`src/rtl/xcvr_seq_pkg.sv`:
```
// Shared types and constants for the transceiver reset sequencer and its CSR port.
// Status bit layout: [0] tx_pll_locked, [1] rx_is_lockedtoref, [4]/[8] tx/rx reset ack, [5]/[9] tx/rx ready.
package xcvr_seq_pkg;

    typedef enum logic [3:0] {
        ST_IDLE,
        ST_ASSERT_WR,
        ST_HOLD_ACK,
        ST_ACK_RD,
        ST_ACK_CHK,
        ST_HOLD,
        ST_RELEASE_WR,
        ST_WAIT_RDY,
        ST_READY_RD,
        ST_READY_CHK,
        ST_LINK_UP,
        ST_MON_RD,
        ST_MON_CHK,
        ST_RETRY,
        ST_FAIL_WR,
        ST_FAIL
    } seq_state_e;

    localparam logic [3:0]  CTRL_ADDR    = 4'd0;
    localparam logic [3:0]  STAT_ADDR    = 4'd1;
    localparam logic [31:0] CTRL_ASSERT  = 32'h3;
    localparam logic [31:0] CTRL_RELEASE = 32'h0;
    localparam logic [31:0] ACK_MASK     = 32'h110;
    localparam logic [31:0] READY_MASK   = 32'h223;

    typedef struct packed {
        logic        rd;
        logic        wr;
        logic [3:0]  addr;
        logic [31:0] data;
    } csr_req_t;

    function automatic logic mask_set(input logic [31:0] data, input logic [31:0] mask);
        return (data & mask) == mask;
    endfunction

endpackage

```
`src/rtl/xcvr_csr_master_port.sv`:
```
// Avalon-MM master port: turns a one-cycle request into registered one-cycle strobes
// and hands read data back with rd_valid in the cycle after csr_read.
module xcvr_csr_master_port
    import xcvr_seq_pkg::*;
(
    input  logic        clk,
    input  logic        reset,
    input  csr_req_t    req,
    output logic [3:0]  csr_address,
    output logic        csr_read,
    output logic        csr_write,
    output logic [31:0] csr_writedata,
    input  logic [31:0] csr_readdata,
    output logic        rd_valid,
    output logic [31:0] rd_data
);

    logic        read_q, read_d;
    logic        write_q, write_d;
    logic        rd_valid_q, rd_valid_d;
    logic [3:0]  address_q, address_d;
    logic [31:0] writedata_q, writedata_d;

    // NOTE: every signal written here gets a default first, so no latch is inferred.
    always_comb begin
        write_d     = req.wr;
        read_d      = req.rd && !req.wr;   // a write always wins; the strobes can never overlap
        address_d   = address_q;
        writedata_d = writedata_q;
        rd_valid_d  = read_q;
        if (write_d || read_d) begin
            address_d = req.addr;
        end
        if (write_d) begin
            writedata_d = req.data;
        end
    end

    // NOTE: reset is synchronous, so it is simply the highest-priority branch of the clocked block.
    always_ff @(posedge clk) begin
        if (reset) begin
            read_q      <= 1'b0;
            write_q     <= 1'b0;
            rd_valid_q  <= 1'b0;
            address_q   <= '0;
            writedata_q <= '0;
        end else begin
            // NOTE: non-blocking assignments so every flop samples the pre-edge values.
            read_q      <= read_d;
            write_q     <= write_d;
            rd_valid_q  <= rd_valid_d;
            address_q   <= address_d;
            writedata_q <= writedata_d;
        end
    end

    assign csr_address   = address_q;
    assign csr_read      = read_q;
    assign csr_write     = write_q;
    assign csr_writedata = writedata_q;
    assign rd_valid      = rd_valid_q;
    assign rd_data       = csr_readdata;

endmodule

```
`src/rtl/xcvr_reset_sequencer.sv`:
```
// Brings a transceiver link up through its ctrl/status CSR pair, then watches it and
// re-runs the bring-up on loss of ready, with bounded retries before a sticky error.
module xcvr_reset_sequencer
    import xcvr_seq_pkg::*;
#(
    parameter int HOLD_CYCLES   = 64,
    parameter int POLL_INTERVAL = 16,
    parameter int TIMEOUT_POLLS = 1024,
    parameter int MAX_RETRIES   = 3,
    parameter int AUTO_START    = 1
) (
    input  logic        clk,
    input  logic        reset,
    input  logic        start,
    output logic [3:0]  csr_address,
    output logic        csr_read,
    output logic        csr_write,
    output logic [31:0] csr_writedata,
    input  logic [31:0] csr_readdata,
    output logic        busy,
    output logic        link_up,
    output logic        error,
    output logic [3:0]  retry_count,
    output logic [11:0] status_snap
);

    localparam int WAIT_MAX = (HOLD_CYCLES > POLL_INTERVAL) ? HOLD_CYCLES : POLL_INTERVAL;
    localparam int WAIT_W   = $clog2(WAIT_MAX) + 1;
    localparam int POLL_W   = $clog2(TIMEOUT_POLLS) + 1;

    seq_state_e        state_q, state_d;
    logic [WAIT_W-1:0] wait_q, wait_d;
    logic [POLL_W-1:0] poll_q, poll_d, poll_inc;
    logic [3:0]        retry_q, retry_d;
    logic              error_q, error_d;
    logic [11:0]       snap_q, snap_d;
    logic              started_q, started_d;
    logic              busy_q, busy_d;
    logic              link_up_q, link_up_d;
    csr_req_t          req;
    logic              rd_valid;
    logic [31:0]       rd_data;

    always_comb begin
        state_d   = state_q;
        wait_d    = wait_q;
        poll_d    = poll_q;
        retry_d   = retry_q;
        error_d   = error_q;
        snap_d    = snap_q;
        started_d = 1'b1;
        poll_inc  = (poll_q == POLL_W'(TIMEOUT_POLLS)) ? poll_q : poll_q + POLL_W'(1);

        if (rd_valid) begin
            snap_d = rd_data[11:0];
        end

        unique case (state_q)
            ST_IDLE: begin
                if (start || (AUTO_START != 0 && !started_q)) begin
                    state_d = ST_ASSERT_WR;
                    retry_d = '0;
                    error_d = 1'b0;
                end
            end
            ST_ASSERT_WR: begin
                state_d = ST_HOLD_ACK;
                wait_d  = '0;
                poll_d  = '0;
            end
            ST_HOLD_ACK: begin
                if (wait_q == WAIT_W'(POLL_INTERVAL - 1)) state_d = ST_ACK_RD;
                else                                      wait_d  = wait_q + WAIT_W'(1);
            end
            ST_ACK_RD: state_d = ST_ACK_CHK;
            ST_ACK_CHK: begin
                wait_d = '0;
                if (rd_valid && mask_set(rd_data, ACK_MASK)) begin
                    state_d = ST_HOLD;
                end else begin
                    poll_d  = poll_inc;
                    state_d = (poll_inc == POLL_W'(TIMEOUT_POLLS)) ? ST_RETRY : ST_HOLD_ACK;
                end
            end
            ST_HOLD: begin
                if (wait_q == WAIT_W'(HOLD_CYCLES - 1)) state_d = ST_RELEASE_WR;
                else                                    wait_d  = wait_q + WAIT_W'(1);
            end
            ST_RELEASE_WR: begin
                state_d = ST_WAIT_RDY;
                wait_d  = '0;
                poll_d  = '0;
            end
            ST_WAIT_RDY: begin
                if (wait_q == WAIT_W'(POLL_INTERVAL - 1)) state_d = ST_READY_RD;
                else                                      wait_d  = wait_q + WAIT_W'(1);
            end
            ST_READY_RD: state_d = ST_READY_CHK;
            ST_READY_CHK: begin
                wait_d = '0;
                if (rd_valid && mask_set(rd_data, READY_MASK)) begin
                    state_d = ST_LINK_UP;
                    retry_d = '0;
                end else begin
                    poll_d  = poll_inc;
                    state_d = (poll_inc == POLL_W'(TIMEOUT_POLLS)) ? ST_RETRY : ST_WAIT_RDY;
                end
            end
            ST_LINK_UP: begin
                if (wait_q == WAIT_W'(POLL_INTERVAL - 1)) state_d = ST_MON_RD;
                else                                      wait_d  = wait_q + WAIT_W'(1);
            end
            ST_MON_RD: state_d = ST_MON_CHK;
            ST_MON_CHK: begin
                wait_d  = '0;
                state_d = (rd_valid && mask_set(rd_data, READY_MASK)) ? ST_LINK_UP : ST_RETRY;
            end
            ST_RETRY: begin
                if (retry_q == 4'(MAX_RETRIES)) begin
                    state_d = ST_FAIL_WR;
                    error_d = 1'b1;
                end else begin
                    state_d = ST_ASSERT_WR;
                    retry_d = retry_q + 4'd1;
                end
            end
            ST_FAIL_WR: state_d = ST_FAIL;
            ST_FAIL: begin
                if (start) begin
                    state_d = ST_ASSERT_WR;
                    retry_d = '0;
                    error_d = 1'b0;
                end
            end
            default: state_d = ST_IDLE;
        endcase
    end

    // Requests and status flags decode the next state so the registered strobes line up
    // with the *_WR / *_RD states themselves; monitor and FAIL_WR are substates of LINK_UP and FAIL.
    always_comb begin
        req       = '0;
        req.rd    = state_d inside {ST_ACK_RD, ST_READY_RD, ST_MON_RD};
        req.wr    = state_d inside {ST_ASSERT_WR, ST_RELEASE_WR, ST_FAIL_WR};
        req.addr  = req.wr ? CTRL_ADDR : STAT_ADDR;
        req.data  = (state_d == ST_RELEASE_WR) ? CTRL_RELEASE : CTRL_ASSERT;
        busy_d    = !(state_d inside {ST_IDLE, ST_LINK_UP, ST_MON_RD, ST_MON_CHK, ST_FAIL_WR, ST_FAIL});
        link_up_d = state_d inside {ST_LINK_UP, ST_MON_RD, ST_MON_CHK};
    end

    always_ff @(posedge clk) begin
        if (reset) begin
            state_q   <= ST_IDLE;
            wait_q    <= '0;
            poll_q    <= '0;
            retry_q   <= '0;
            error_q   <= 1'b0;
            snap_q    <= '0;
            started_q <= 1'b0;
            busy_q    <= 1'b0;
            link_up_q <= 1'b0;
        end else begin
            state_q   <= state_d;
            wait_q    <= wait_d;
            poll_q    <= poll_d;
            retry_q   <= retry_d;
            error_q   <= error_d;
            snap_q    <= snap_d;
            started_q <= started_d;
            busy_q    <= busy_d;
            link_up_q <= link_up_d;
        end
    end

    xcvr_csr_master_port u_port (
        .clk           (clk),
        .reset         (reset),
        .req           (req),
        .csr_address   (csr_address),
        .csr_read      (csr_read),
        .csr_write     (csr_write),
        .csr_writedata (csr_writedata),
        .csr_readdata  (csr_readdata),
        .rd_valid      (rd_valid),
        .rd_data       (rd_data)
    );

    assign busy        = busy_q;
    assign link_up     = link_up_q;
    assign error       = error_q;
    assign retry_count = retry_q;
    assign status_snap = snap_q;

endmodule
```
`config.mk`:
```
export PLATFORM = ihp-sg13g2
export DESIGN_NAME = xcvr_reset_sequencer
export DESIGN_NICKNAME = d
export VERILOG_FILES = /design/src/rtl/xcvr_seq_pkg.sv /design/src/rtl/xcvr_csr_master_port.sv /design/src/rtl/xcvr_reset_sequencer.sv
export SDC_FILE = /design/constraint.sdc
export NUM_CORES = 1
export LEC_CHECK = 0
export BUFFER_PORTS_ARGS = -buffer_cell sg13g2_buf_2
export CORE_ASPECT_RATIO = 0.7
export CORE_MARGIN = 20
export CORE_UTILIZATION = 49
export CTS_BUF_LIST = sg13g2_buf_8
export DETAILED_ROUTE_END_ITERATION = 8
export PLACE_DENSITY_LB_ADDON = 0.3
export REMOVE_ABC_BUFFERS = 1
export SYNTH_ARGS = -nofsm -noshare
export SYNTH_HDL_FRONTEND = slang
export SYNTH_SLANG_ARGS = --single-unit
```
`constraint.sdc`:
```
create_clock -name clk -period 1.55 [get_ports clk]
set_clock_uncertainty 0.2 [all_clocks]
set_input_delay 0.0775 -clock clk [delete_from_list [all_inputs] [get_ports clk]]
set_output_delay 0.0775 -clock clk [all_outputs]
set_load 0.02 [all_outputs]
```
Word-level counts from Yosys, hierarchy flattened
Index checks and enable logic that the tools add are counted.
{ "totals": {"elab_cells": 114, "reg_bits": 81, "in_bits": 35, "output_inout_bits": 57} }
{ "op_classes": {"mux": 32, "addsub": 3, "reduce_logical": 25, "eq_ne": 40} }
{ "op_table": {"columns": ["operator", "count"], "rows": [
  ["one-hot mux 4 bit (16 select lines)", 1],
  ["== test 4 bit, second input constant", 15],
  ["two-way mux 4 bit", 15],
  ["two-way mux 11 bit", 3],
  ["one-hot mux 11 bit (3 select lines)", 1],
  ["== test 11 bit, second input constant", 2],
  ["one-hot mux 7 bit (3 select lines)", 1],
  ["== test 4 x 3 -> 1 bit, second input constant", 5],
  ["!= test 2 bit, second input constant", 9],
  ["nonzero test 3 bit", 6],
  ["== test 4 x 2 -> 1 bit, second input constant", 4],
  ["one-hot mux 4 bit (4 select lines)", 1],
  ["two-way mux 7 bit", 2],
  ["adder 11 x 1 -> 11 bit, second input constant", 1],
  ["== test 4 x 1 -> 1 bit, second input constant", 2],
  ["zero test 4 bit", 2],
  ["adder 7 x 1 -> 7 bit, second input constant", 1],
  ["== test 7 x 4 -> 1 bit, second input constant", 1],
  ["== test 7 x 6 -> 1 bit, second input constant", 1],
  ["AND reduction 3 bit", 2],
  ["nonzero test 6 bit", 1],
  ["two-way mux 1 bit", 5],
  ["AND reduction 5 bit", 1],
  ["OR reduction 5 bit", 1],
  ["other kinds (12)", 17]
]} }

Longest topological paths before layout
Gate-level depths: netlist (run 1).
{ "depth": {"depth_word": 11, "ltp_mapped": 9, "ltp_nobuf": 7} }

By module
A second synthesis (run 1) with hierarchy kept.
{ "hier_totals": {"hier_cells": 542, "hier_area_um2": 8256.7} }
{ "modules_own_cells": {"columns": ["mod", "n_inst", "seq_area_each_um2", "area_per_inst_um2", "cells_per_inst"], "rows": [
  ["xcvr_reset_sequencer", 1, 2057.5, 4825.7, 346],
  ["xcvr_csr_master_port", 1, 1910.6, 3431.0, 196]
]} }

Worst setup path before layout (run 1)
No wires, ideal clock.
{ "synth_path": {"path_type": "flip-flop to flip-flop", "start": "reg poll_q[0] (netlist name)", "end": "reg retry_q[3] (netlist: retry_count[3])", "slack_ps": -107, "required_time_ps": 1210, "synth_period_minus_slack_ps": 1657, "path_buffers": 2, "setup_ps": 140, "stages_incl_launch_ff": 10, "t_arrival_ps": 1317, "path_cell_list": "dfrbpq_1 -> buf_8 -> and4_1 -> buf_4 -> and4_2 -> a22oi_1 -> a21oi_2 -> nor2b_2 -> nand3_1 -> a221oi_1"} }
{ "synth_lines": {"columns": ["element", "line_no", "text"], "rows": [
  ["end signal, assigned", "xcvr_reset_sequencer.sv:166", "retry_q <= retry_d;"],
  ["end, declared", "xcvr_reset_sequencer.sv:34", "logic [3:0] retry_q, retry_d;"]
]} }

==> results of run 1 <==
==> cell usage after synthesis, types with 8 or more instances <==
cell	number
nand4_1	8
nor2b_1	12
dfrbpq_1	47
nand2_1	27
a21oi_1	58
inv_1	13
nand3b_1	11
o21ai_1	28
nor2_1	35
buf_1	46
nand2b_1	22
or2_1	8
nand3_1	8
==> worst paths after layout <==
path / slack [ps] / endpoint / from
min reg2reg: 70 / u_port.rd_valid$_SDFF_PP0_ / u_port.csr_read$_SDFF_PP0_
min: 70 / u_port.rd_valid$_SDFF_PP0_ / u_port.csr_read$_SDFF_PP0_
max: -100 / retry_count[0]$_SDFFE_PP0P_ / poll_q[3]$_SDFFE_PP0P_
max reg2reg: -100 / retry_count[0]$_SDFFE_PP0P_ / poll_q[3]$_SDFFE_PP0P_
==> critical path, stage by stage, from the launching register on <==
cell and delay [ps]:
dfrbpq_2 190, and4_1 170, and4_2 190, a22oi_1 100
buf_8 100, a21oi_2 50, nor2b_2 130, nand3_1 180
buf_2 140, a21oi_1 70
==> stage by stage <==
stage	hold slack (ps)	power (mW)	instance area [sq um]	setup TNS [ps]	std cells
6_report	70.2	3.32	7200	-834	566
5_1_grt	82.3	3.44	7200	-2490	566
4_1_cts	69.5	3.25	6980	-274	553
3_5_place_dp	59.6	2.41	6320	-915	508
3_3_place_gp	54.9	2.40	6320	-327	508
2_1_floorplan	-69.8	2.13	5380	-3110	398
==> state kept, by name (all words and copies together), names as in the netlist <==
| name | cells |
|---|---|
| u_port.csr_write | 1 |
| u_port.csr_address | 1 |
| busy | 1 |
| retry_count | 4 |
| started_q | 1 |
| u_port.csr_read | 1 |
| error | 1 |
| u_port.rd_valid | 1 |
| link_up | 1 |
| poll_q | 11 |
| u_port.csr_writedata | 1 |
| state_q | 4 |
| status_snap | 12 |
| wait_q | 7 |
==> cells by family after synthesis <==
| family | after synthesis | share of synthesized area, % |
|---|---|---|
| and+or+nand+nor | 162 | 29.0 |
| other | 2 | 0.277 |
| xor gates and xnor gates | 1 | 0.277 |
| buffers and inverters | 65 | 9.37 |
| DFF | 47 | 44.0 |
| AOI/OAI and AO/OA | 95 | 17.1 |
==> what timing repair did <==
item / 4_1_cts / 5_1_grt
endpoints found under the setup margin: 24 / 30
resized for setup: 21 / 23
pin swaps: 24 / 33
setup buffers: 22 / 14
endpoints found under the hold margin: 17 / 0
hold buffers: 13 / 0
==> final cells by class <==
class                           instances  area [sq um]  area share [%]
Multi-Input combinational cell        258          2520            35.0
Sequential cell                        47          2320            32.3
Timing Repair Buffer                  158          1480            20.6
Tie cell                               80           581            8.07
Clock buffer                            9           212            2.95
Inverter                               13          72.6            1.01
Clock inverter                          1          5.44          0.0756
==> power by group through the flow <==
stage	Combinational, mW	Sequential (mW)	Clock (mW)
after global placement	0.646	1.75	0
after detailed placement	0.656	1.76	0
after global routing	0.889	1.75	0.802
after floorplan	0.334	1.80	0
final	0.825	1.75	0.740
after CTS	0.756	1.75	0.751
==> metal layers <==
layer | up-vias | track usage (%)
Metal1 | 1594 | -
Metal2 | 1411 | 20.5
Metal3 | 86 | 12.3
Metal4 | 4 | 0.157
Metal5 | - | 0
==> results.json, run 1 <==
{
  "run_status": "finished with violations",
  "violations": "setup timing",
  "switchingPower_mw": 0.810,
  "grt_use_total_pct": 7.97,
  "drv_fanout": 0,
  "fill_cells": 502,
  "drtAntennaViolNets": 0,
  "area_growth_pct": 37.6,
  "layout-drive-gt1-share_pct": 19.8,
  "ios": 92,
  "max_slew_margin_pct": 91.8,
  "route.metal3.wl_mm": 5.31,
  "place_ws_ps": -93.3,
  "period_needed_ps": 1650,
  "maxCapViolCount": 0,
  "drc": 0,
  "yosysTopAreaCell": "dfrbpq_1",
  "hold_viol_final": 0,
  "syn_inst": 372,
  "core_area_sq_um": 10200,
  "switching_share_pct": 24.4,
  "cts.clk_slew.worst_paths_ps": 30,
  "globalplace.congestion": 0.490,
  "wl_metal2_mm": 6.58,
  "post-route-period-util_pct": 107,
  "final_core_util_pct": 70.4,
  "grt_start_max_net_pins": 9,
  "drv_slew": 0,
  "report.final.setup_viol": 14,
  "synthesis.area_sq_um": 5230,
  "cts_buffers": 9,
  "ys.flop_type": "dfrbpq_1",
  "dr_total_vias": 3095,
  "fin_nets": 602,
  "start_kind": "flip-flop",
  "overflow": 0,
  "first_pass_iters": 4,
  "antennaDiodeCount": 0,
  "rsz0062_at_grt": "yes",
  "worst-setup-path-type": "flip-flop to flip-flop",
  "ys_ff_latch": 47,
  "ys_seq_area_share_pct": 44.0,
  "dieArea_sq_um": 20700,
  "htreeDepth": 3,
  "portBuffers": 38,
  "clockBufferDepth": 2,
  "cts_sinks": 47,
  "routedWlPerCell_microns": 21.7,
  "row_count": 22,
  "final_common_cell": "buf_1",
  "die_x_microns": 163,
  "clock-root-buffer": "buf_8",
  "grt_pass1_vias": 3000,
  "irDropWorstVdd_mv": 13.6,
  "rr_worst_depth": 9,
  "combinationalPowerShare_pct": 24.9,
  "nWellTaps": 0,
  "top_layer": "Metal5",
  "power_leakage_nw": 230,
  "seqPwrFrac_pct": 52.8,
  "worstPathMaxFanout": 3,
  "die_h_microns": 126,
  "hold_depth": 1,
  "fmax_mhz": 606,
  "worst_pin_slew_ps": 207,
  "mostFrequentLayoutCells": "buf_1, buf_2, a21oi_1",
  "cp.required_ps": 1400,
  "synthTopCellsByArea": "dfrbpq_1, a21oi_1, buf_1",
  "p_clk_share_pct": 22.3,
  "yosysWarnings": 1,
  "synth.distinct_cells": 34,
  "grt_pass1_wl_mm": 18.5,
  "start_util_pct": 51.2,
  "cts_tree": "done",
  "drt-initial-drc-count": 147,
  "cellInternalPower_mw": 2.51,
  "avgSynthCellArea_sq_um": 14.1,
  "timing.final.ws_setup_ps": -101,
  "end_kind": "flip-flop",
  "vias_per_cell": 5.47,
  "arrival_ps": 1500,
  "yosys.area.top_type_share_pct": 44.0,
  "worstHoldPathType": "flip-flop to flip-flop",
  "clk_latency_ps": 180,
  "power.density_nw_per_um2": 461,
  "dp_hpwl_mm": 8.98,
  "antenna_found_initial": 0,
  "wl_mm": 12.3,
  "metal4_length_microns": 378
}
Power figures use the tool's default switching activity.
==> run 2: changes to the inputs <==
Settings changed: BUFFER_PORTS_ARGS -buffer_cell sg13g2_buf_2 to default, CORE_UTILIZATION 49 to 50, DONT_BUFFER_PORTS from default to 1.
==> results.json, run 2 (synthesis results as in run 1) <==
{
  "clockBufferDepth": 2,
  "p_clk_share_pct": 22.3,
  "dp.cells": 471,
  "cts_tree": "done",
  "nWellTaps": 0,
  "portBuffers": 0,
  "run_status": "finished with violations",
  "path_common_cell": "buf_1",
  "maxCapViolCount": 0,
  "report.final.setup_viol": 15,
  "worst-setup-path-type": "flip-flop to flip-flop",
  "dr_total_vias": 2906,
  "drtAntennaViolNets": 0,
  "cp.required_ps": 1400,
  "crit_family": "simple AND/OR/NAND/NOR gates",
  "start_util_pct": 54.0,
  "timing.final.ws_setup_ps": -86.7,
  "design_area_sq_um": 6780,
  "wl_mm": 11.9,
  "grt_pass1_vias": 2891,
  "first_pass_iters": 4,
  "slowest_stage": "dfrbpq_2",
  "drc": 0,
  "drt-initial-drc-count": 178,
  "dieArea_sq_um": 20400,
  "arrival_ps": 1490,
  "ios": 92,
  "final_common_cell": "buf_1",
  "irDropWorstVdd_mv": 5.42,
  "violations": "hold timing, setup timing",
  "seqPwrFrac_pct": 54.0,
  "final_core_util_pct": 70.1,
  "place_area_sq_um": 5940,
  "drv_slew": 0,
  "cts_buffers": 9,
  "start_kind": "flip-flop",
  "worstPathMaxFanout": 5,
  "p_total_mw": 3.28,
  "overflow": 0,
  "drv_fanout": 0,
  "antennaDiodeCount": 0,
  "worst_pin_slew_ps": 238,
  "dp_hpwl_mm": 8.62,
  "mostFrequentLayoutCells": "buf_1, a21oi_1, tiehi",
  "max_slew_margin_pct": 90.5,
  "worstPathCellList": "and4_1 -> and4_2 -> a22oi_1 -> a21oi_2 -> nor2b_2 -> buf_1 -> buf_1 -> xnor2_1 -> a21oi_1",
  "whs_ps": -243,
  "slowest_delay_ps": 190,
  "fin_cells": 518,
  "grt_use_total_pct": 7.85,
  "cellInternalPower_mw": 2.49,
  "htreeDepth": 3,
  "fin_nets": 554,
  "period_needed_ps": 1640,
  "cts.clk_slew.worst_paths_ps": 30,
  "end_kind": "flip-flop",
  "seqCellArea_sq_um": 2320,
  "rsz0062_at_grt": "yes",
  "cts_sinks": 47,
  "clk_latency_ps": 180,
  "switchingPower_mw": 0.786,
  "post-route-period-util_pct": 106,
  "globalplace.congestion": 0.493,
  "area_growth_pct": 29.7,
  "grt_pass1_wl_mm": 18.1,
  "routedWlPerCell_microns": 23.0,
  "row_count": 21,
  "die_h_microns": 126,
  "fill_cells": 459,
  "ctsHoldBuffers": 15,
  "path_buf_inv": 2,
  "fmax_mhz": 611,
  "core_area_sq_um": 9680,
  "combinationalPowerShare_pct": 23.7,
  "power_leakage_nw": 219,
  "multi_input_area_sq_um": 2500,
  "power.density_nw_per_um2": 483,
  "vias_per_cell": 5.61,
  "antenna_found_initial": 0,
  "switching_share_pct": 24.0,
  "worstHoldPathType": "primary input to flip-flop",
  "hold_viol_final": 29,
  "clock-root-buffer": "buf_8",
  "grt_start_max_net_pins": 43,
  "die_x_microns": 162,
  "largest_reg_flops": 12,
  "layout-drive-gt1-share_pct": 12.5
}
==> run 2: what timing repair did <==
item | 4_1_cts | 5_1_grt
resized for setup | 23 | 22
endpoints found under the setup margin | 26 | 30
endpoints found under the hold margin | 47 | 29
setup buffers | 14 | 10
pin swaps | 18 | 27
==> run 2: cell type report <==
cell class	count	share of cell area [%]
flip-flops and latches	47	34.2
multi-input cells	258	36.9
clock buffers	9	3.13
inverters	13	1.07
repair buffers	110	16.0
tie cells	80	8.56
clock inverters	1	0.0802
==> run 2: final timing paths <==
kind	start	end	slack, ps	cells past startpoint
worst max-delay path	poll_q[2]$_SDFFE_PP0P_	busy$_SDFF_PP0_	-90	9
worst min-delay path	reset	poll_q[5]$_SDFFE_PP0P_	-240	1
worst max register to register	poll_q[2]$_SDFFE_PP0P_	busy$_SDFF_PP0_	-90	9
worst min register to register	wait_q[3]$_SDFFE_PP0P_	wait_q[3]$_SDFFE_PP0P_	130	2
==> run 2: stage by stage <==
step                      setup TNS [ps]  setup WS [ps]  hold slack, ps
after floorplan                    -3110           -181           -69.8
after global placement              -175          -47.9           -38.0
after detailed placement           -1020           -106           -29.8
after CTS                           -217          -46.6            -226
after global routing               -2270           -176            -231
final                               -674          -86.7            -243
==> run 2: power by group through the flow <==
| stage | Sequential, mW | Combinational, mW | Clock (mW) |
|---|---|---|---|
| floorplan | 1.80 | 0.334 | 0 |
| global placement | 1.78 | 0.556 | 0 |
| detailed placement | 1.78 | 0.580 | 0 |
| CTS | 1.77 | 0.664 | 0.745 |
| global route | 1.77 | 0.841 | 0.796 |
| finish | 1.77 | 0.777 | 0.730 |
==> run 2: worst reg2reg max path: stages (launching register included) <==
cell and delay [ps]:
dfrbpq_2 190, and4_1 170, and4_2 170, a22oi_1 160, a21oi_2 100, nor2b_2 160
buf_1 100, buf_1 70, xnor2_1 90, a21oi_1 80
==> run 2: metal layers <==
metal / wire length [microns] / track usage (%)
Metal3: 4960 / 11.9
Metal4: 804 / 0.519
Metal5: 25 / 0
Metal2: 6150 / 20.0
